--- config.mk ---
export PLATFORM = ihp-sg13g2
export DESIGN_NAME = hms_timer_core_flat
export DESIGN_NICKNAME = d
export VERILOG_FILES = /design/src/rtl/hms_timer_core_if.sv /design/src/rtl/hms_timer_core.sv /design/src/flat_wrapper.sv
export SDC_FILE = /design/constraint.sdc
export NUM_CORES = 1
export LEC_CHECK = 0
export BUFFER_PORTS_ARGS = -buffer_cell sg13g2_buf_2
export CORE_MARGIN = 30
export CORE_UTILIZATION = 50
export DETAILED_ROUTE_END_ITERATION = 16
export PLACE_DENSITY = 0.7
export SETUP_SLACK_MARGIN = 0.5
export SYNTH_ARGS = -nofsm -noshare
export SYNTH_HDL_FRONTEND = slang
export SYNTH_SLANG_ARGS = --single-unit
export TNS_END_PERCENT = 50
--- constraint.sdc ---
create_clock -name clk -period 2.65 [get_ports clk]
set_input_delay 0 -clock clk [delete_from_list [all_inputs] [get_ports clk]]
set_output_delay 0 -clock clk [all_outputs]
set_load 0.01 [all_outputs]
--- src/rtl/hms_timer_core_if.sv ---
// hms_timer_core_if
//  Control/status bundle for the HH-MM-SS timer core.
//  master: board-side controller (buttons/switches in, time and display out).
//  slave : the timer core itself.
//  Signals:
//   run, down, speed_up[1:0], load, load_bcd[23:0], clear   -> core
//   time_bcd[23:0], done, wrap, load_err, out_num[6:0], out_dis[7:0] <- core
interface hms_timer_core_if;
  logic        run;
  logic        down;
  logic [1:0]  speed_up;
  logic        load;
  logic [23:0] load_bcd;
  logic        clear;
  logic [23:0] time_bcd;
  logic        done;
  logic        wrap;
  logic        load_err;
  logic [6:0]  out_num;
  logic [7:0]  out_dis;

  modport master (
    output run, down, speed_up, load, load_bcd, clear,
    input  time_bcd, done, wrap, load_err, out_num, out_dis
  );

  modport slave (
    input  run, down, speed_up, load, load_bcd, clear,
    output time_bcd, done, wrap, load_err, out_num, out_dis
  );
endinterface

--- src/rtl/hms_timer_core.sv ---
// hms_timer_core
//  HH-MM-SS BCD timer with up/down count, run/pause, validated preset load,
//  sticky countdown-done flag, wrap pulse and an 8-digit multiplexed
//  7-segment driver. Single clock; dividers are clock-enable ticks.
//  Ports:
//   clk    : system clock
//   reset  : asynchronous active-low reset (release synchronised internally)
//   bus    : hms_timer_core_if.slave
//            in : run, down, speed_up, load, load_bcd, clear
//            out: time_bcd, done, wrap, load_err (registered)
//                 out_num (gfedcba, active-low), out_dis (active-low, bit0 = leftmost)
module hms_timer_core #(
  parameter int unsigned TICK_DIV0 = 100_000_000,
  parameter int unsigned TICK_DIV1 = 10_000_000,
  parameter int unsigned TICK_DIV2 = 1_000_000,
  parameter int unsigned TICK_DIV3 = 10_000,
  parameter int unsigned SCAN_DIV  = 100_000,
  parameter int unsigned HH_MAX    = 23
) (
  input  logic              clk,
  input  logic              reset,
  hms_timer_core_if.slave   bus
);

  localparam int unsigned MAX01   = (TICK_DIV0 > TICK_DIV1) ? TICK_DIV0 : TICK_DIV1;
  localparam int unsigned MAX23   = (TICK_DIV2 > TICK_DIV3) ? TICK_DIV2 : TICK_DIV3;
  localparam int unsigned MAX_DIV = (MAX01 > MAX23) ? MAX01 : MAX23;
  localparam int unsigned TW      = (MAX_DIV > 1) ? $clog2(MAX_DIV) : 1;
  localparam int unsigned SW      = $clog2(SCAN_DIV);

  localparam logic [3:0]  HH1     = 4'(HH_MAX / 10);
  localparam logic [3:0]  HH0     = 4'(HH_MAX % 10);
  localparam logic [23:0] T_MAX   = {HH1, HH0, 4'd5, 4'd9, 4'd5, 4'd9};
  localparam logic [6:0]  SEG_DASH = 7'b0111111;

  // BCD increment; caller handles the HH_MAX:59:59 rollover flag.
  function automatic logic [23:0] bcd_inc(input logic [23:0] t);
    logic [3:0] h1, h0, m1, m0, s1, s0;
    {h1, h0, m1, m0, s1, s0} = t;
    if (s0 != 4'd9) s0 = s0 + 4'd1;
    else begin
      s0 = '0;
      if (s1 != 4'd5) s1 = s1 + 4'd1;
      else begin
        s1 = '0;
        if (m0 != 4'd9) m0 = m0 + 4'd1;
        else begin
          m0 = '0;
          if (m1 != 4'd5) m1 = m1 + 4'd1;
          else begin
            m1 = '0;
            if (h1 == HH1 && h0 == HH0) begin
              h1 = '0;
              h0 = '0;
            end else if (h0 != 4'd9) h0 = h0 + 4'd1;
            else begin
              h0 = '0;
              h1 = h1 + 4'd1;
            end
          end
        end
      end
    end
    return {h1, h0, m1, m0, s1, s0};
  endfunction

  // BCD decrement; never called on 00:00:00.
  function automatic logic [23:0] bcd_dec(input logic [23:0] t);
    logic [3:0] h1, h0, m1, m0, s1, s0;
    {h1, h0, m1, m0, s1, s0} = t;
    if (s0 != 4'd0) s0 = s0 - 4'd1;
    else begin
      s0 = 4'd9;
      if (s1 != 4'd0) s1 = s1 - 4'd1;
      else begin
        s1 = 4'd5;
        if (m0 != 4'd0) m0 = m0 - 4'd1;
        else begin
          m0 = 4'd9;
          if (m1 != 4'd0) m1 = m1 - 4'd1;
          else begin
            m1 = 4'd5;
            if (h0 != 4'd0) h0 = h0 - 4'd1;
            else begin
              h0 = 4'd9;
              h1 = h1 - 4'd1;
            end
          end
        end
      end
    end
    return {h1, h0, m1, m0, s1, s0};
  endfunction

  function automatic logic load_valid(input logic [23:0] v);
    logic [3:0] h1, h0, m1, m0, s1, s0;
    logic [7:0] hours;
    {h1, h0, m1, m0, s1, s0} = v;
    hours = ({4'b0, h1} * 8'd10) + {4'b0, h0};
    return (h1 <= 4'd9) && (h0 <= 4'd9) && (m1 <= 4'd5) && (m0 <= 4'd9) &&
           (s1 <= 4'd5) && (s0 <= 4'd9) && (hours <= 8'(HH_MAX));
  endfunction

  function automatic logic [6:0] seg7(input logic [3:0] d);
    case (d)
      4'd0:    return 7'b1000000;
      4'd1:    return 7'b1111001;
      4'd2:    return 7'b0100100;
      4'd3:    return 7'b0110000;
      4'd4:    return 7'b0011001;
      4'd5:    return 7'b0010010;
      4'd6:    return 7'b0000010;
      4'd7:    return 7'b1111000;
      4'd8:    return 7'b0000000;
      4'd9:    return 7'b0010000;
      default: return 7'b1111111;
    endcase
  endfunction

  // Reset synchroniser: assertion is immediate, release aligned to clk.
  logic [1:0] rst_sync_q, rst_sync_d;
  logic       rst_n;

  always_comb rst_sync_d = {rst_sync_q[0], 1'b1};

  always_ff @(posedge clk or negedge reset) begin
    if (!reset) rst_sync_q <= '0;
    else        rst_sync_q <= rst_sync_d;
  end

  assign rst_n = rst_sync_q[1];

  logic [TW-1:0] tick_cnt_q, tick_cnt_d, div_m1;
  logic [1:0]    speed_prev_q, speed_prev_d;
  logic [23:0]   time_q, time_d;
  logic          done_q, done_d;
  logic          wrap_q, wrap_d;
  logic          load_err_q, load_err_d;
  logic [SW-1:0] scan_cnt_q, scan_cnt_d;
  logic [2:0]    dig_idx_q, dig_idx_d;
  logic [6:0]    out_num_q, out_num_d;
  logic [7:0]    out_dis_q, out_dis_d;
  logic          tick;

  always_comb begin
    case (bus.speed_up)
      2'd0:    div_m1 = TW'(TICK_DIV0 - 1);
      2'd1:    div_m1 = TW'(TICK_DIV1 - 1);
      2'd2:    div_m1 = TW'(TICK_DIV2 - 1);
      default: div_m1 = TW'(TICK_DIV3 - 1);
    endcase
  end

  always_comb begin
    tick_cnt_d   = tick_cnt_q;
    speed_prev_d = bus.speed_up;
    time_d       = time_q;
    done_d       = done_q;
    wrap_d       = 1'b0;
    load_err_d   = 1'b0;
    tick         = 1'b0;

    // A speed change restarts the step period and swallows any tick that cycle.
    if (bus.speed_up != speed_prev_q) begin
      tick_cnt_d = '0;
    end else if (bus.run) begin
      if (tick_cnt_q == div_m1) begin
        tick_cnt_d = '0;
        tick       = 1'b1;
      end else begin
        tick_cnt_d = tick_cnt_q + TW'(1);
      end
    end

    if (bus.clear) begin
      time_d     = '0;
      done_d     = 1'b0;
      tick_cnt_d = '0;
    end else if (bus.load) begin
      // A rejected load still consumes the cycle's tick so time stays unchanged.
      if (load_valid(bus.load_bcd)) begin
        time_d     = bus.load_bcd;
        done_d     = 1'b0;
        tick_cnt_d = '0;
      end else begin
        load_err_d = 1'b1;
      end
    end else if (tick) begin
      if (!bus.down) begin
        time_d = bcd_inc(time_q);
        wrap_d = (time_q == T_MAX);
      end else if (!done_q) begin
        if (time_q == '0) begin
          done_d = 1'b1;
        end else begin
          time_d = bcd_dec(time_q);
          done_d = (time_d == '0);
        end
      end
    end
  end

  always_comb begin
    scan_cnt_d = scan_cnt_q + SW'(1);
    dig_idx_d  = dig_idx_q;
    if (scan_cnt_q == SW'(SCAN_DIV - 1)) begin
      scan_cnt_d = '0;
      dig_idx_d  = dig_idx_q + 3'd1;
    end

    // Segments and enable both come from the next index/time so they change together.
    case (dig_idx_d)
      3'd0:    out_num_d = seg7(time_d[23:20]);
      3'd1:    out_num_d = seg7(time_d[19:16]);
      3'd3:    out_num_d = seg7(time_d[15:12]);
      3'd4:    out_num_d = seg7(time_d[11:8]);
      3'd6:    out_num_d = seg7(time_d[7:4]);
      3'd7:    out_num_d = seg7(time_d[3:0]);
      default: out_num_d = SEG_DASH;
    endcase
    out_dis_d = ~(8'd1 << dig_idx_d);
  end

  always_ff @(posedge clk or negedge rst_n) begin
    if (!rst_n) begin
      tick_cnt_q   <= '0;
      speed_prev_q <= '0;
      time_q       <= '0;
      done_q       <= 1'b0;
      wrap_q       <= 1'b0;
      load_err_q   <= 1'b0;
      scan_cnt_q   <= '0;
      dig_idx_q    <= '0;
      out_num_q    <= 7'b1000000;
      out_dis_q    <= 8'b1111_1110;
    end else begin
      tick_cnt_q   <= tick_cnt_d;
      speed_prev_q <= speed_prev_d;
      time_q       <= time_d;
      done_q       <= done_d;
      wrap_q       <= wrap_d;
      load_err_q   <= load_err_d;
      scan_cnt_q   <= scan_cnt_d;
      dig_idx_q    <= dig_idx_d;
      out_num_q    <= out_num_d;
      out_dis_q    <= out_dis_d;
    end
  end

  assign bus.time_bcd = time_q;
  assign bus.done     = done_q;
  assign bus.wrap     = wrap_q;
  assign bus.load_err = load_err_q;
  assign bus.out_num  = out_num_q;
  assign bus.out_dis  = out_dis_q;

endmodule

--- src/flat_wrapper.sv ---
// flat-port wrapper written by rule: the top's interface ports become plain ports
module hms_timer_core_flat 
#(
  parameter int unsigned TICK_DIV0 = 100_000_000,
  parameter int unsigned TICK_DIV1 = 10_000_000,
  parameter int unsigned TICK_DIV2 = 1_000_000,
  parameter int unsigned TICK_DIV3 = 10_000,
  parameter int unsigned SCAN_DIV  = 100_000,
  parameter int unsigned HH_MAX    = 23
)
  (clk, reset, bus_run, bus_down, bus_speed_up, bus_load, bus_load_bcd, bus_clear, bus_time_bcd, bus_done, bus_wrap, bus_load_err, bus_out_num, bus_out_dis);
  hms_timer_core_if bus_i ();
  input  logic clk;
  input  logic reset;
  input wire logic [$bits(bus_i.run)-1:0] bus_run;
  input wire logic [$bits(bus_i.down)-1:0] bus_down;
  input wire logic [$bits(bus_i.speed_up)-1:0] bus_speed_up;
  input wire logic [$bits(bus_i.load)-1:0] bus_load;
  input wire logic [$bits(bus_i.load_bcd)-1:0] bus_load_bcd;
  input wire logic [$bits(bus_i.clear)-1:0] bus_clear;
  output wire logic [$bits(bus_i.time_bcd)-1:0] bus_time_bcd;
  output wire logic [$bits(bus_i.done)-1:0] bus_done;
  output wire logic [$bits(bus_i.wrap)-1:0] bus_wrap;
  output wire logic [$bits(bus_i.load_err)-1:0] bus_load_err;
  output wire logic [$bits(bus_i.out_num)-1:0] bus_out_num;
  output wire logic [$bits(bus_i.out_dis)-1:0] bus_out_dis;
  assign bus_i.run = bus_run;
  assign bus_i.down = bus_down;
  assign bus_i.speed_up = bus_speed_up;
  assign bus_i.load = bus_load;
  assign bus_i.load_bcd = bus_load_bcd;
  assign bus_i.clear = bus_clear;
  assign bus_time_bcd = bus_i.time_bcd;
  assign bus_done = bus_i.done;
  assign bus_wrap = bus_i.wrap;
  assign bus_load_err = bus_i.load_err;
  assign bus_out_num = bus_i.out_num;
  assign bus_out_dis = bus_i.out_dis;
  hms_timer_core #(.TICK_DIV0(TICK_DIV0), .TICK_DIV1(TICK_DIV1), .TICK_DIV2(TICK_DIV2), .TICK_DIV3(TICK_DIV3), .SCAN_DIV(SCAN_DIV), .HH_MAX(HH_MAX)) u_core (.clk(clk), .reset(reset), .bus(bus_i));
endmodule
Word level (Yosys, flattened, before mapping)
Memory sizes are Yosys's and may differ from the RTL's.
Index checks and enable logic that the tools add are counted.
Widths: inputs -> output; s select.
{"block": "totals", "wordCells": 193, "output_inout_bits": 42, "input_bits": 32, "n_memories": 6, "register_bits": 93, "mem_bits_ro": 672}
{"name": "(name not given)", "words": 16, "word_bits": 7, "rd": 1, "rd_ports_with_merged_regs": 0, "write_ports": 0, "line": "hms_timer_core.sv:105", "source": "case (d)"}
{"name": "(name not given)", "words": 16, "word_bits": 7, "rd": 1, "rd_ports_with_merged_regs": 0, "write_ports": 0, "line": "hms_timer_core.sv:105"}
{"name": "(name not given)", "words": 16, "word_bits": 7, "rd": 1, "rd_ports_with_merged_regs": 0, "write_ports": 0, "line": "hms_timer_core.sv:105"}
{"name": "(name not given)", "words": 16, "word_bits": 7, "rd": 1, "rd_ports_with_merged_regs": 0, "write_ports": 0, "line": "hms_timer_core.sv:105"}
{"name": "(name not given)", "words": 16, "word_bits": 7, "rd": 1, "rd_ports_with_merged_regs": 0, "write_ports": 0, "line": "hms_timer_core.sv:105"}
{"name": "(name not given)", "words": 16, "word_bits": 7, "rd": 1, "rd_ports_with_merged_regs": 0, "write_ports": 0, "line": "hms_timer_core.sv:105"}
{"block": "classes", "n_mux": 112, "mul": 1, "n_reduce_logical": 19, "eq_ne": 19, "n_shift": 1, "bitwise": 1, "magnitude_cmp": 7, "n_addsub": 16}
{"cell": "$mux 4", "count": 78}
{"cell": "$mux 24", "count": 7}
{"cell": "$mux 27", "count": 6}
{"cell": "$pmux 27 s3", "count": 1}
{"cell": "$logic_not 24->1", "count": 2}
{"cell": "$pmux 7 s6", "count": 1}
{"cell": "$add 27x1->27 const B", "count": 1}
{"cell": "$eq 27x27->1", "count": 1}
{"cell": "$add 4x1->4 const B", "count": 6}
{"cell": "$eq 24x22->1 const B", "count": 1}
{"cell": "$sub 4x1->4 const B", "count": 6}
{"cell": "$reduce_bool 4->1", "count": 5}
{"cell": "$add 17x1->17 const B", "count": 1}
{"cell": "$eq 17x17->1 const B", "count": 1}
{"cell": "$mux 1", "count": 17}
{"cell": "$mux 17", "count": 1}
{"cell": "$le 4x4->1 const B", "count": 4}
{"cell": "$ne 4x4->1 const B", "count": 3}
{"cell": "$eq 3x3->1 const B", "count": 3}
{"cell": "$add 8x4->8", "count": 1}
{"cell": "$eq 4x2->1 const B", "count": 2}
{"cell": "$le 4x3->1 const B", "count": 2}
{"cell": "$le 8x5->1 const B", "count": 1}
{"cell": "$ne 4x3->1 const B", "count": 2}
{"cell": "16 further kinds", "count": 23}

Depth between registers and ports, before layout
Gate-level depths: netlist (run 1).
An unclocked memory read counts as a cell.
{"block": "logic_depth", "ltp_word": 20, "mapped_depth": 17, "ltp_nobuf": 12}

Worst setup path before layout (run 1)
No wires, ideal clock.
{"block": "synth_path", "path_kind": "register to register", "startpoint": "register u_core.tick_cnt_q[1]", "endpoint": "register u_core.out_num_q[3] (netlist: u_core.bus.out_num[3])", "t_arrival_ns": 1.876, "t_required_ns": 2.522, "setup_ns": 0.128, "synth_period_minus_slack_ns": 2.003, "path_buffers": 4, "slack_ns": 0.647, "path_stages_with_launch": 16, "cell_sequence": "dfrbpq_1 nand4_1 or2_1 buf_4 a21oi_2 and4_1 buf_8 a21oi_2 buf_8 a22oi_1 nor2b_2 buf_8 nand3b_1 and4_1 and4_1 nand3b_1"}
{"block": "synth_between", "elab_chain_cells": 9, "word_cells_on_any_way": 14, "classes_between": "1 x eq/ne; 7 x mux; 6 x memory"}
{"item": "from (decl)", "line": "hms_timer_core.sv:133", "source": "logic [TW-1:0] tick_cnt_q, tick_cnt_d, div_m1;"}
{"item": "from (signal assigned)", "line": "hms_timer_core.sv:237", "source": "tick_cnt_q <= tick_cnt_d;"}
{"item": "$eq 27x27->1 (*)", "line": "hms_timer_core.sv:167", "source": "if (tick_cnt_q == div_m1) begin"}
{"item": "$mux 1 (*)", "line": "hms_timer_core.sv:167"}
{"item": "$mux 1 (*)", "line": "hms_timer_core.sv:166", "source": "end else if (bus.run) begin"}
{"item": "$mux 1 (*)", "line": "hms_timer_core.sv:164", "source": "if (bus.speed_up != speed_prev_q) begin"}
{"item": "$mux 24 (*)", "line": "hms_timer_core.sv:188", "source": "end else if (tick) begin"}
{"item": "$mux 24 (*)", "line": "hms_timer_core.sv:179", "source": "end else if (bus.load) begin"}
{"item": "$mux 24 (*)", "line": "hms_timer_core.sv:175", "source": "if (bus.clear) begin"}
{"item": "$mem_v2 16x7"}
{"item": "$pmux 7 s6 (*)", "line": "hms_timer_core.sv:212", "source": "case (dig_idx_d)"}
{"item": "via u_core.out_num_d[3]", "line": "hms_timer_core.sv:141", "source": "logic [6:0] out_num_q, out_num_d;"}
{"item": "to (signal assigned)", "line": "hms_timer_core.sv:245", "source": "out_num_q <= out_num_d;"}
{"item": "to (decl)", "line": "hms_timer_core.sv:141"}
Mark *: on every way through the listed nets, which the timed path passes. The rest lies on a longest branch.
A chain may end at the register's enable or synchronous reset.

Final worst setup path (run 1)
{"block": "layout_path", "startpoint": "register u_core.time_q[6] (netlist: u_core.bus.time_bcd[6])", "endpoint": "register u_core.out_num_q[3] (netlist: u_core.bus.out_num[3])"}
{"block": "layout_between", "elab_chain_cells": 17, "word_cells_on_any_way": 69, "classes_between": "2 x add/sub; 1 x eq/ne; 58 x mux; 2 x reduce/logical; 6 x memory"}
{"item": "from (decl)", "line": "hms_timer_core.sv:135", "source": "logic [23:0] time_q, time_d;"}
{"item": "from (signal assigned)", "line": "hms_timer_core.sv:239", "source": "time_q <= time_d;"}
{"item": "$sub 4x1->4 or $reduce_bool 4->1 (tied branches)", "line": "hms_timer_core.sv:74", "source": "if (s1 != 4'd0) s1 = s1 - 4'd1;"}
{"item": "$mux 4", "line": "hms_timer_core.sv:74"}
{"item": "$mux 4", "line": "hms_timer_core.sv:71", "source": "if (s0 != 4'd0) s0 = s0 - 4'd1;"}
{"item": "$mux 4", "line": "hms_timer_core.sv:193", "source": "if (time_q == '0) begin"}
{"item": "$mux 4", "line": "hms_timer_core.sv:192", "source": "end else if (!done_q) begin"}
{"item": "$mux 4", "line": "hms_timer_core.sv:189", "source": "if (!bus.down) begin"}
{"item": "$mux 4", "line": "hms_timer_core.sv:188"}
{"item": "$mux 4", "line": "hms_timer_core.sv:179"}
{"item": "[... 2 more ...]"}
{"item": "$mux 24", "line": "hms_timer_core.sv:192"}
{"item": "$mux 24", "line": "hms_timer_core.sv:189"}
{"item": "$mux 24", "line": "hms_timer_core.sv:188"}
{"item": "$mux 24 (*)", "line": "hms_timer_core.sv:179"}
{"item": "$mux 24 (*)", "line": "hms_timer_core.sv:175"}
{"item": "$mem_v2 16x7"}
{"item": "$pmux 7 s6 (*)", "line": "hms_timer_core.sv:212"}
{"item": "via u_core.out_num_d[3]", "line": "hms_timer_core.sv:141"}
Mark *: on every way through the listed nets, which the timed path passes. The rest lies on a longest branch. The select of a mux whose other input is x is not followed.

==> results of run 1 <==
-- cell families (layout without fill, tap and decap cells) --
family / count (synthesis) / in the layout
AO/OA/AOI/OAI: 154 / 154
XOR/XNOR: 62 / 62
buffers and inverters: 164 / 342
flip-flops: 93 / 93
multiplexers: 5 / 5
other: 1 / 1
AND/OR/NAND/NOR: 464 / 464
-- worst register-to-register path, stage by stage (launching register included) --
cell,delay [ps]
dfrbpq_1,230
or4_1,280
buf_4,110
nor4_2,170
and2_2,170
a21o_1,110
o21ai_1,90
a221oi_1,230
nand2b_2,190
nor3_2,50
a221oi_1,150
nand4_1,170
nand3b_1,160
-- cells in the final DEF, fill, tap and decap left out, drive strengths merged --
master,instances
inv,66
or4,10
or3,8
a22oi,30
nor3,45
a21o,12
tiehi,1
or2,18
nand3b,12
xor2,23
nand3,42
nand4,29
o21ai,46
nor2b,26
nand2b,23
nor4,34
and4,19
dfrbpq,93
nand2,59
nor2,94
a21oi,35
xnor2,39
and2,35
mux4,1
mux2,4
a221oi,31
and3,10
buf,269
dlygate4sd3,7
-- state kept, by name, indices dropped and copies added, names as in the netlist --
signal	count
u_core.bus.done	1
u_core.bus.load_err	1
u_core.bus.out_dis	8
u_core.bus.out_num	7
u_core.bus.time_bcd	24
u_core.bus.wrap	1
u_core.dig_idx_q	3
u_core.rst_sync_q	2
u_core.scan_cnt_q	17
u_core.speed_prev_q	2
u_core.tick_cnt_q	27
-- what timing repair did --
item | CTS | global route
hold buffers | 7 | 0
pin swaps | 34 | 34
resized for setup | 38 | 43
hold endpoints to repair | 9 | 0
setup buffers | 50 | 36
endpoints found under the setup margin | 9 | 9
-- per-stage QoR --
step,hold slack [ps],power (W),worst slack (ps)
after floorplan,32.23,0.002095,646.7
after global placement,173.6,0.002152,262.5
after detailed placement,174.5,0.002154,220.1
after CTS,16.82,0.003521,501.3
after global routing,38.11,0.003619,317.6
final,34.93,0.003530,414.5
-- cell type report --
cell class | instances | share of cell area
flip-flops and latches | 93 | 0.2978
inverters | 63 | 0.02373
clock inverters | 3 | 0.001062
clock buffers | 17 | 0.04875
multi-input cells | 685 | 0.4802
repair buffers | 259 | 0.1480
tie cells | 1 | 0.0004721
-- routing by layer --
layer   part of all wire  vias to the layer above  global-route usage
Metal1                 -                     3694                   -
Metal2              0.46                     3529              0.2027
Metal3              0.45                      441              0.1412
Metal4             0.081                       23            0.008292
Metal5            0.0061                        -            0.001419
-- power by group --
part | internal [W] | switching [W] | total, W
Sequential | 0.00191 | 0.00000839 | 0.00191
Clock | 0.000906 | 0.000431 | 0.00134
Combinational | 0.000116 | 0.000162 | 0.000278
Total | 0.00293 | 0.000601 | 0.00353
-- worst max path at each step --
stage | start | end | slack [ps] | cells past startpoint
6_report | u_core.bus.time_bcd[6] | u_core.bus.out_num[3] | 410 | 12
5_1_grt | u_core.tick_cnt_q[16] | u_core.bus.out_num[3] | 320 | 13
4_1_cts | u_core.bus.time_bcd[7] | u_core.bus.out_num[3] | 500 | 11
3_5_place_dp | u_core.tick_cnt_q[0] | u_core.bus.out_num[3] | 220 | 12
3_3_place_gp | u_core.bus.time_bcd[0] | u_core.bus.out_num[4] | 260 | 11
2_1_floorplan | u_core.tick_cnt_q[1] | u_core.bus.out_num[3] | 650 | 15
==> impl_metrics.ini, run 1 <==
[routing]
post_drt_wl_per_cell_um = 29.69
totalWireLength_um = 33290
route.metal4.wl_um = 2694
drtIter0Drc = 554
drtPass1Iterations = 5
viasPerCell = 6.857
wl_metal2_um = 15410
num_vias = 7687
drc = 0
postRouteAntennaNets = 0
wl_metal3_um = 14990

[min_path]
hold_path_startpoint = bus_load_bcd[17]
worstHoldEndpoint = u_core.bus.time_bcd[17]
min_path_type = input pin to flip-flop
hold_path_depth = 4

[timing]
fmax_mhz = 447.3
relSlewSlack = 0.8595
hold_viol_final = 0
fin_crit_ps = 2236
rsz0062_at_grt = true
skew_ps = 14.20
setup_tns_ps = 0
drv_fanout = 1
timing.final.crit_share = 0.8436
slew_violations = 0
setup_violations = 0
tightest_slew_ps = 352.3

[critical_path]
r2r_start = u_core.bus.time_bcd[6]
cp_top_family = simple AND/OR/NAND/NOR gates
crit_type = flip-flop to flip-flop
regToRegEndpoint = u_core.bus.out_num[3]
r2r_slack_ps = 410
required_ps = 2800
path_common_cell = a221oi_1
crit_buf_inv = 1
critPathArrivalTime_ps = 2390
cpPeakStageDelay_ps = 270
critPathSlowestCell = or4_1
cp_max_fo = 4
rr_worst_depth = 12
setup.worst_path.end_class = flip-flop
crit_chain = or4_1 -> buf_4 -> nor4_2 -> and2_2 -> a21o_1 -> o21ai_1 -> a221oi_1 -> nand2b_2 -> nor3_2 -> a221oi_1 -> nand4_1 -> nand3b_1
startpoint_type = flip-flop

[cells_and_area]
diodes = 0
seqCellArea_um2 = 4578
multi_input_area_um2 = 7381
utilization = 0.5968
areaGrowthSynthToFinish_pct = 16.31
fin_nets = 1152
final_layout_size_suffix_gt1_frac = 0.1989
stdcell_area_um2 = 15370
finalNonFillerCells = 1121
fill_cells = 1401

[die]
taps = 0
initial_core_util = 0.5131
die_x_um = 222.6
rows = 42
die-height_um = 222.6
ios = 74
coreArea_um2 = 25760
dieArea_um2 = 49540

[synthesis]
avgSynthCellArea_um2 = 14.01
synth_compound_area_frac = 0.1271
synth_cells = 943
synth_comb_area_leader = simple AND/OR/NAND/NOR gates
synthXorXnorAreaFrac = 0.06810
yosysWarnings = 1
muxShareOfSynthArea = 0.008375
ys_seq_area_frac = 0.3448
netlist_area_um2 = 13220
synth-seq-cells = 93
yosys-top-cells-area = dfrbpq_1, nor2_1, xnor2_1
synth_top_area_share = 0.3448
yosys.area.top_type = dfrbpq_1
synthTopCellsByCount = dfrbpq_1, nor2_1, inv_1, nand2_1, o21ai_1
synth_fp_nets = 975
synth-simple-area-share = 0.3376
synth_flop_cell = dfrbpq_1
synth.distinct_cells = 42
post-synth-top-count-cell = dfrbpq_1

[cts]
htreeDepth = 4
numCtsBuffers = 17
clk_pin_slew_ps = 30
clock_latency_ps = 300
cts_root_buf = buf_8
cts_sinks = 93
cts_tree = built
cts_buffer_depth = 2

[power]
irDropWorstVdd_uv = 3528
p_leak_nw = 738.2
power.density_nw_per_um2 = 229.6

[placed_design]
place_inst = 1008
dpl.hpwl_um = 25020
port_buffers = 73
routabilityCongestion = 0.5839
dpl_cell_area_um2 = 13440

[grt]
grt_pass1_vias = 7342
grt_usage = 0.08665
antenna_found_initial = 0
grt_pass1_wl_um = 49310
grt_max_degree = 17
overflow = 0

[outcome]
violations = max-fanout violations
outcome = complete, but fails checks

[run]
cap_violations = 0
(Power assumes the default switching activity.)
==> inputs of run 2 (changes only) <==
ABC_AREA = 1   (was unset)
PLACE_DENSITY = 0.73   (was 0.7)
clock period = 1.9 ns   (was 2.65 ns; I/O delays follow)
==> impl_metrics.ini, run 2 <==
[outcome]
outcome = complete, but fails checks
violations = max-fanout violations, negative setup slack

[power]
p_total_w = 0.004871
clock_power_share = 0.409
combPwrFrac = 0.046
p_leak_nw = 528.8
p_int_w = 0.004075
irDropWorstVdd_uv = 4471
swShare = 0.1633
power_switching_w = 0.0007955
p_seq_frac = 0.544
power.density_nw_per_um2 = 267.1

[cells_and_area]
utilization = 0.7496
stdcell_area_um2 = 18230
final_cell_mix = buf_1, nand2_1, buf_2, inv_1, nor2_1
final_common_cell = buf_1
areaGrowthSynthToFinish_pct = 46.76
diodes = 0
fin_nets = 1584
largest_reg_flops = 27
final_layout_size_suffix_gt1_frac = 0.2658
top_register = u_core.tick_cnt_q

[grt]
overflow = 0
grt_pass1_vias = 8408
grt_max_degree = 17
antenna_found_initial = 0
grt_pass1_wl_um = 54740
grt_usage = 0.09902

[routing]
drc = 0
wl_metal2_um = 18480
num_vias = 9557
wl_metal3_um = 14380
post_drt_wl_per_cell_um = 24.87
drtPass1Iterations = 5
viasPerCell = 6.107
postRouteAntennaNets = 0
route.metal4.wl_um = 5975
drtIter0Drc = 999
totalWireLength_um = 38920
highest_layer = Metal5

[synthesis]
synth_compound_area_frac = 0.1120
synth_flop_cell = dfrbpq_1
muxShareOfSynthArea = 0
avgSynthCellArea_um2 = 12.29
netlist_area_um2 = 12430
synth_comb_area_leader = simple AND/OR/NAND/NOR gates
synth_fp_nets = 1043
synth_cells = 1011
synth-seq-cells = 93
synth.distinct_cells = 36
synth_top_area_share = 0.3667
ys_seq_area_frac = 0.3667
synth-simple-area-share = 0.3931
synthXorXnorAreaFrac = 0.02687
synthTopCellsByCount = nand2_1, inv_1, nor2_1, dfrbpq_1, nand3_1
yosys-top-cells-area = dfrbpq_1, nand2_1, nor2_1
yosys.area.top_type = dfrbpq_1
post-synth-top-count-cell = nand2_1
yosysWarnings = 1

[timing]
fmax_mhz = 426.2
timing.final.ws_setup_ps = -446.2
timing.final.crit_share = 1.235
rsz0062_at_grt = true
hold_viol_final = 0
fin_crit_ps = 2346
tightest_slew_ps = 365.6
relSlewSlack = 0.8542
slew_violations = 0
setup_violations = 22
skew_ps = 10.03
drv_fanout = 1
holdWs_ps = 46.71

[die]
coreArea_um2 = 24330
ios = 74
dieArea_um2 = 47370
initial_core_util = 0.5108
taps = 0
rows = 41
die-height_um = 217.6
die_x_um = 217.6

[placed_design]
pre_cts_ws_ps = -215.4
port_buffers = 73
dpl.hpwl_um = 26550
dpl_cell_area_um2 = 14940
routabilityCongestion = 0.5519

[cts]
numCtsBuffers = 17
clock_latency_ps = 310
cts_buffer_depth = 2
clk_pin_slew_ps = 30
cts_tree = built
cts_sinks = 93
htreeDepth = 4
cts_root_buf = buf_8

[min_path]
min_path_type = input pin to flip-flop
hold_path_depth = 5
worstHoldEndpoint = u_core.bus.load_err
hold_path_startpoint = bus_load_bcd[13]

[critical_path]
r2r_start = u_core.tick_cnt_q[0]
critPathArrivalTime_ps = 2510
r2r_slack_ps = -450
crit_buf_inv = 15
path_common_cell = buf_1
cp_top_family = buffers and inverters
cpPeakStageDelay_ps = 190
required_ps = 2060
rr_worst_depth = 28
crit_type = flip-flop to flip-flop
cp_max_fo = 2
critPathSlowestCell = dfrbpq_1
startpoint_type = flip-flop
setup.worst_path.end_class = flip-flop
regToRegEndpoint = u_core.tick_cnt_q[12]

[run]
cap_violations = 0
run 2: cell families (layout without fill, tap and decap cells):
group,count (synthesis),count (layout)
XOR/XNOR,23,23
buffers and inverters,186,740
other,1,1
flip-flops,93,93
AND/OR/NAND/NOR,564,564
AO/OA/AOI/OAI,144,144
run 2: per-layer routing:
metal / vias up / track usage
Metal5: - / 0
Metal4: 12 / 0.01101
Metal3: 811 / 0.1353
Metal2: 4277 / 0.2652
Metal1: 4457 / -
run 2: how the worst max path moves through the flow:
stage | startpoint | to | cells after the start
final | u_core.tick_cnt_q[0] | u_core.tick_cnt_q[12] | 28
after global routing | u_core.tick_cnt_q[0] | u_core.tick_cnt_q[8] | 29
after CTS | u_core.bus.time_bcd[2] | u_core.bus.out_num[1] | 20
after detailed placement | u_core.bus.time_bcd[3] | u_core.bus.out_num[5] | 21
after global placement | u_core.bus.time_bcd[2] | u_core.bus.out_num[6] | 21
after floorplan | u_core.bus.time_bcd[0] | u_core.bus.out_num[5] | 23
run 2: worst min-delay path, stage by stage:
cell and delay, ps:
buf_2 60, a221oi_1 70, nand3_1 50, nor2_1 50
nor2b_1 50
run 2: cell type report:
type,count,area [um2]
clock buffer,29,836.4
clock inverter,3,16.33
fill,1057,6091
inverter,147,896.3
multi-input combinational,731,7156
sequential,93,4572
tie,1,7.258
timing repair buffer,561,4750
run 2: power by group through the flow:
stage | Clock (W) | Combinational, W | Sequential [W]
finish | 0.00199 | 0.000226 | 0.00265
global route | 0.00209 | 0.000245 | 0.00265
CTS | 0.00200 | 0.000207 | 0.00265
detailed placement | 0 | 0.000188 | 0.00268
global placement | 0 | 0.000185 | 0.00268
floorplan | 0 | 0.0000794 | 0.00269
run 2: timing repair:
item / CTS / global route
pin swaps: 70 / 87
endpoints found under the hold margin: 8 / 0
setup buffers: 145 / 45
resized for setup: 94 / 125
setup endpoints to repair: 62 / 68
gates cloned: 0 / 0
hold buffers: 7 / 0
run 2: metrics by stage:
step | TNS [ps] | cells
5_1_grt | -9766 | 1565
4_1_cts | -2069 | 1520
3_3_place_gp | -1163 | 1336
3_5_place_dp | -1621 | 1336
6_report | -6276 | 1565
2_1_floorplan | -570.1 | 1011
==> inputs of run 3 (changes only) <==
BUFFER_PORTS_ARGS = unset   (was -buffer_cell sg13g2_buf_2)
DONT_BUFFER_PORTS = 1   (was unset)
PLACE_DENSITY = 0.69   (was 0.73)
==> impl_metrics.ini, run 3 (synthesis gave the netlist of run 2 again) <==
[critical_path]
path_common_cell = buf_1
startpoint_type = flip-flop
rr_worst_depth = 21
setup.worst_path.end_class = flip-flop
crit_path_start = u_core.bus.time_bcd[3]
critPathSlowestCell = dfrbpq_1
cp_max_fo = 4
cpPeakStageDelay_ps = 190
required_ps = 2090
crit_type = flip-flop to flip-flop
cp-endpoint = u_core.bus.out_num[6]
critPathArrivalTime_ps = 2480
r2r_start = u_core.bus.time_bcd[3]
crit_chain = buf_1 -> nand3_1 -> nor2_2 -> nand3_1 -> nor2_2 -> buf_1 -> nand3_1 -> nor2_1 -> inv_1 -> buf_1 -> a22oi_1 -> nand2_2 -> nand2_2 -> nand2_2 -> nor2_2 -> buf_1 -> buf_1 -> nand2_1 -> a21o_1 -> nand3b_1 -> nor2_2
r2r_slack_ps = -380
regToRegEndpoint = u_core.bus.out_num[6]

[routing]
post_drt_wl_per_cell_um = 25.00
wl_metal2_um = 19010
drc = 0
num_vias = 9044
drtPass1Iterations = 5
postRouteAntennaNets = 0
totalWireLength_um = 38050
drtIter0Drc = 756
wl_metal3_um = 14330
route.metal4.wl_um = 4620
viasPerCell = 5.942

[placed_design]
port_buffers = 0
pre_cts_ws_ps = -227.3
routabilityCongestion = 0.5559
dpl.hpwl_um = 25960

[min_path]
hold_path_depth = 5
min_path_type = input pin to flip-flop

[cts]
clk_pin_slew_ps = 30
cts_buffer_depth = 2
clock_latency_ps = 300
cts_tree = built
cts_sinks = 93
cts_root_buf = buf_8
htreeDepth = 4
numCtsBuffers = 17

[power]
p_leak_nw = 532.8
power_switching_w = 0.0007801
p_total_w = 0.004842
p_int_w = 0.004062
p_seq_frac = 0.548
combPwrFrac = 0.039
swShare = 0.1611
power.density_nw_per_um2 = 270.0
irDropWorstVdd_uv = 15760
clock_power_share = 0.413

[die]
die-height_um = 217.6
ios = 74
rows = 41
coreArea_um2 = 24330
taps = 0
initial_core_util = 0.5108
die_x_um = 217.6
dieArea_um2 = 47370

[timing]
hold_viol_final = 0
timing.final.ws_setup_ps = -383.9
setup_violations = 19
fin_crit_ps = 2284
relSlewSlack = 0.8958
tightest_slew_ps = 261.3
drv_fanout = 1
timing.final.crit_share = 1.202
slew_violations = 0
rsz0062_at_grt = true
fmax_mhz = 437.9
skew_ps = 4.622

[outcome]
outcome = complete, but fails checks
violations = max-fanout violations, negative setup slack

[cells_and_area]
final_layout_size_suffix_gt1_frac = 0.2300
diodes = 0
final_cell_mix = buf_1, nand2_1, inv_1, nor2_1, dfrbpq_1
final_common_cell = buf_1
top_register = u_core.tick_cnt_q
areaGrowthSynthToFinish_pct = 44.36
fill_cells = 1128
fin_nets = 1541
largest_reg_flops = 27

[grt]
antenna_found_initial = 0
grt_pass1_vias = 8191
overflow = 0
grt_usage = 0.09940
grt_pass1_wl_um = 54710
grt_max_degree = 17

[run]
cap_violations = 0
## run 3: layer usage
| metal | global-route usage | part of all wire | vias to the layer above |
|---|---|---|---|
| Metal5 | 0 | 0.0025 | - |
| Metal4 | 0.01648 | 0.12 | 10 |
| Metal3 | 0.1376 | 0.38 | 612 |
| Metal2 | 0.2586 | 0.50 | 4062 |
| Metal1 | - | - | 4360 |
## run 3: what timing repair did
item	4_1_cts	5_1_grt
hold buffers	20	0
pin swaps	58	75
endpoints found under the hold margin	18	0
setup buffers	165	44
endpoints found under the setup margin	65	76
resized for setup	100	127
## run 3: area by class of cell
| class | instances | area, um2 | share of cell area |
|---|---|---|---|
| clock buffers | 29 | 836.4 | 0.04663 |
| clock inverters | 3 | 16.33 | 0.0009104 |
| inverters | 147 | 890.9 | 0.04967 |
| multi-input cells | 731 | 7109 | 0.3963 |
| flip-flops and latches | 93 | 4569 | 0.2547 |
| tie cells | 1 | 7.258 | 0.0004046 |
| repair buffers | 518 | 4509 | 0.2514 |
## run 3: metrics by stage
step | cell area (um2) | hold slack (ps) | setup TNS [ps] | utilization | instances
floorplan | 12460 | 32.23 | -570.1 | - | 1011
global placement | 14250 | 38.16 | -1199 | 0.5860 | 1261
detailed placement | 14250 | 38.76 | -1724 | 0.5860 | 1261
CTS | 17010 | 12.62 | -1195 | 0.6993 | 1478
global route | 17940 | 10.83 | -7634 | 0.7374 | 1522
finish | 17940 | 24.85 | -4025 | 0.7374 | 1522
## run 3: worst min-delay path by stage
stage / startpoint / end / slack [ps]
floorplan: bus_speed_up[0] / u_core.speed_prev_q[0] / 30
detailed placement: bus_speed_up[1] / u_core.speed_prev_q[1] / 40
global placement: bus_speed_up[1] / u_core.speed_prev_q[1] / 40
global route: bus_load / u_core.bus.wrap / 10
CTS: bus_load / u_core.bus.done / 10
finish: bus_down / u_core.bus.wrap / 20
## run 3: power groups by stage
stage	Sequential (W)	Clock (W)	Combinational [W]
after floorplan	0.00269	0	0.0000794
after global placement	0.00268	0	0.000143
after detailed placement	0.00268	0	0.000144
after CTS	0.00265	0.00201	0.000174
after global routing	0.00265	0.00211	0.000203
final	0.00265	0.00200	0.000189
## run 3: critical path: cells and delay by family, from the launching register on
| family | cells | cell delay [ps] |
|---|---|---|
| simple gates | 13 | 1210 |
| compound gates | 2 | 250 |
| flops | 1 | 190 |
| buf+inv | 6 | 530 |
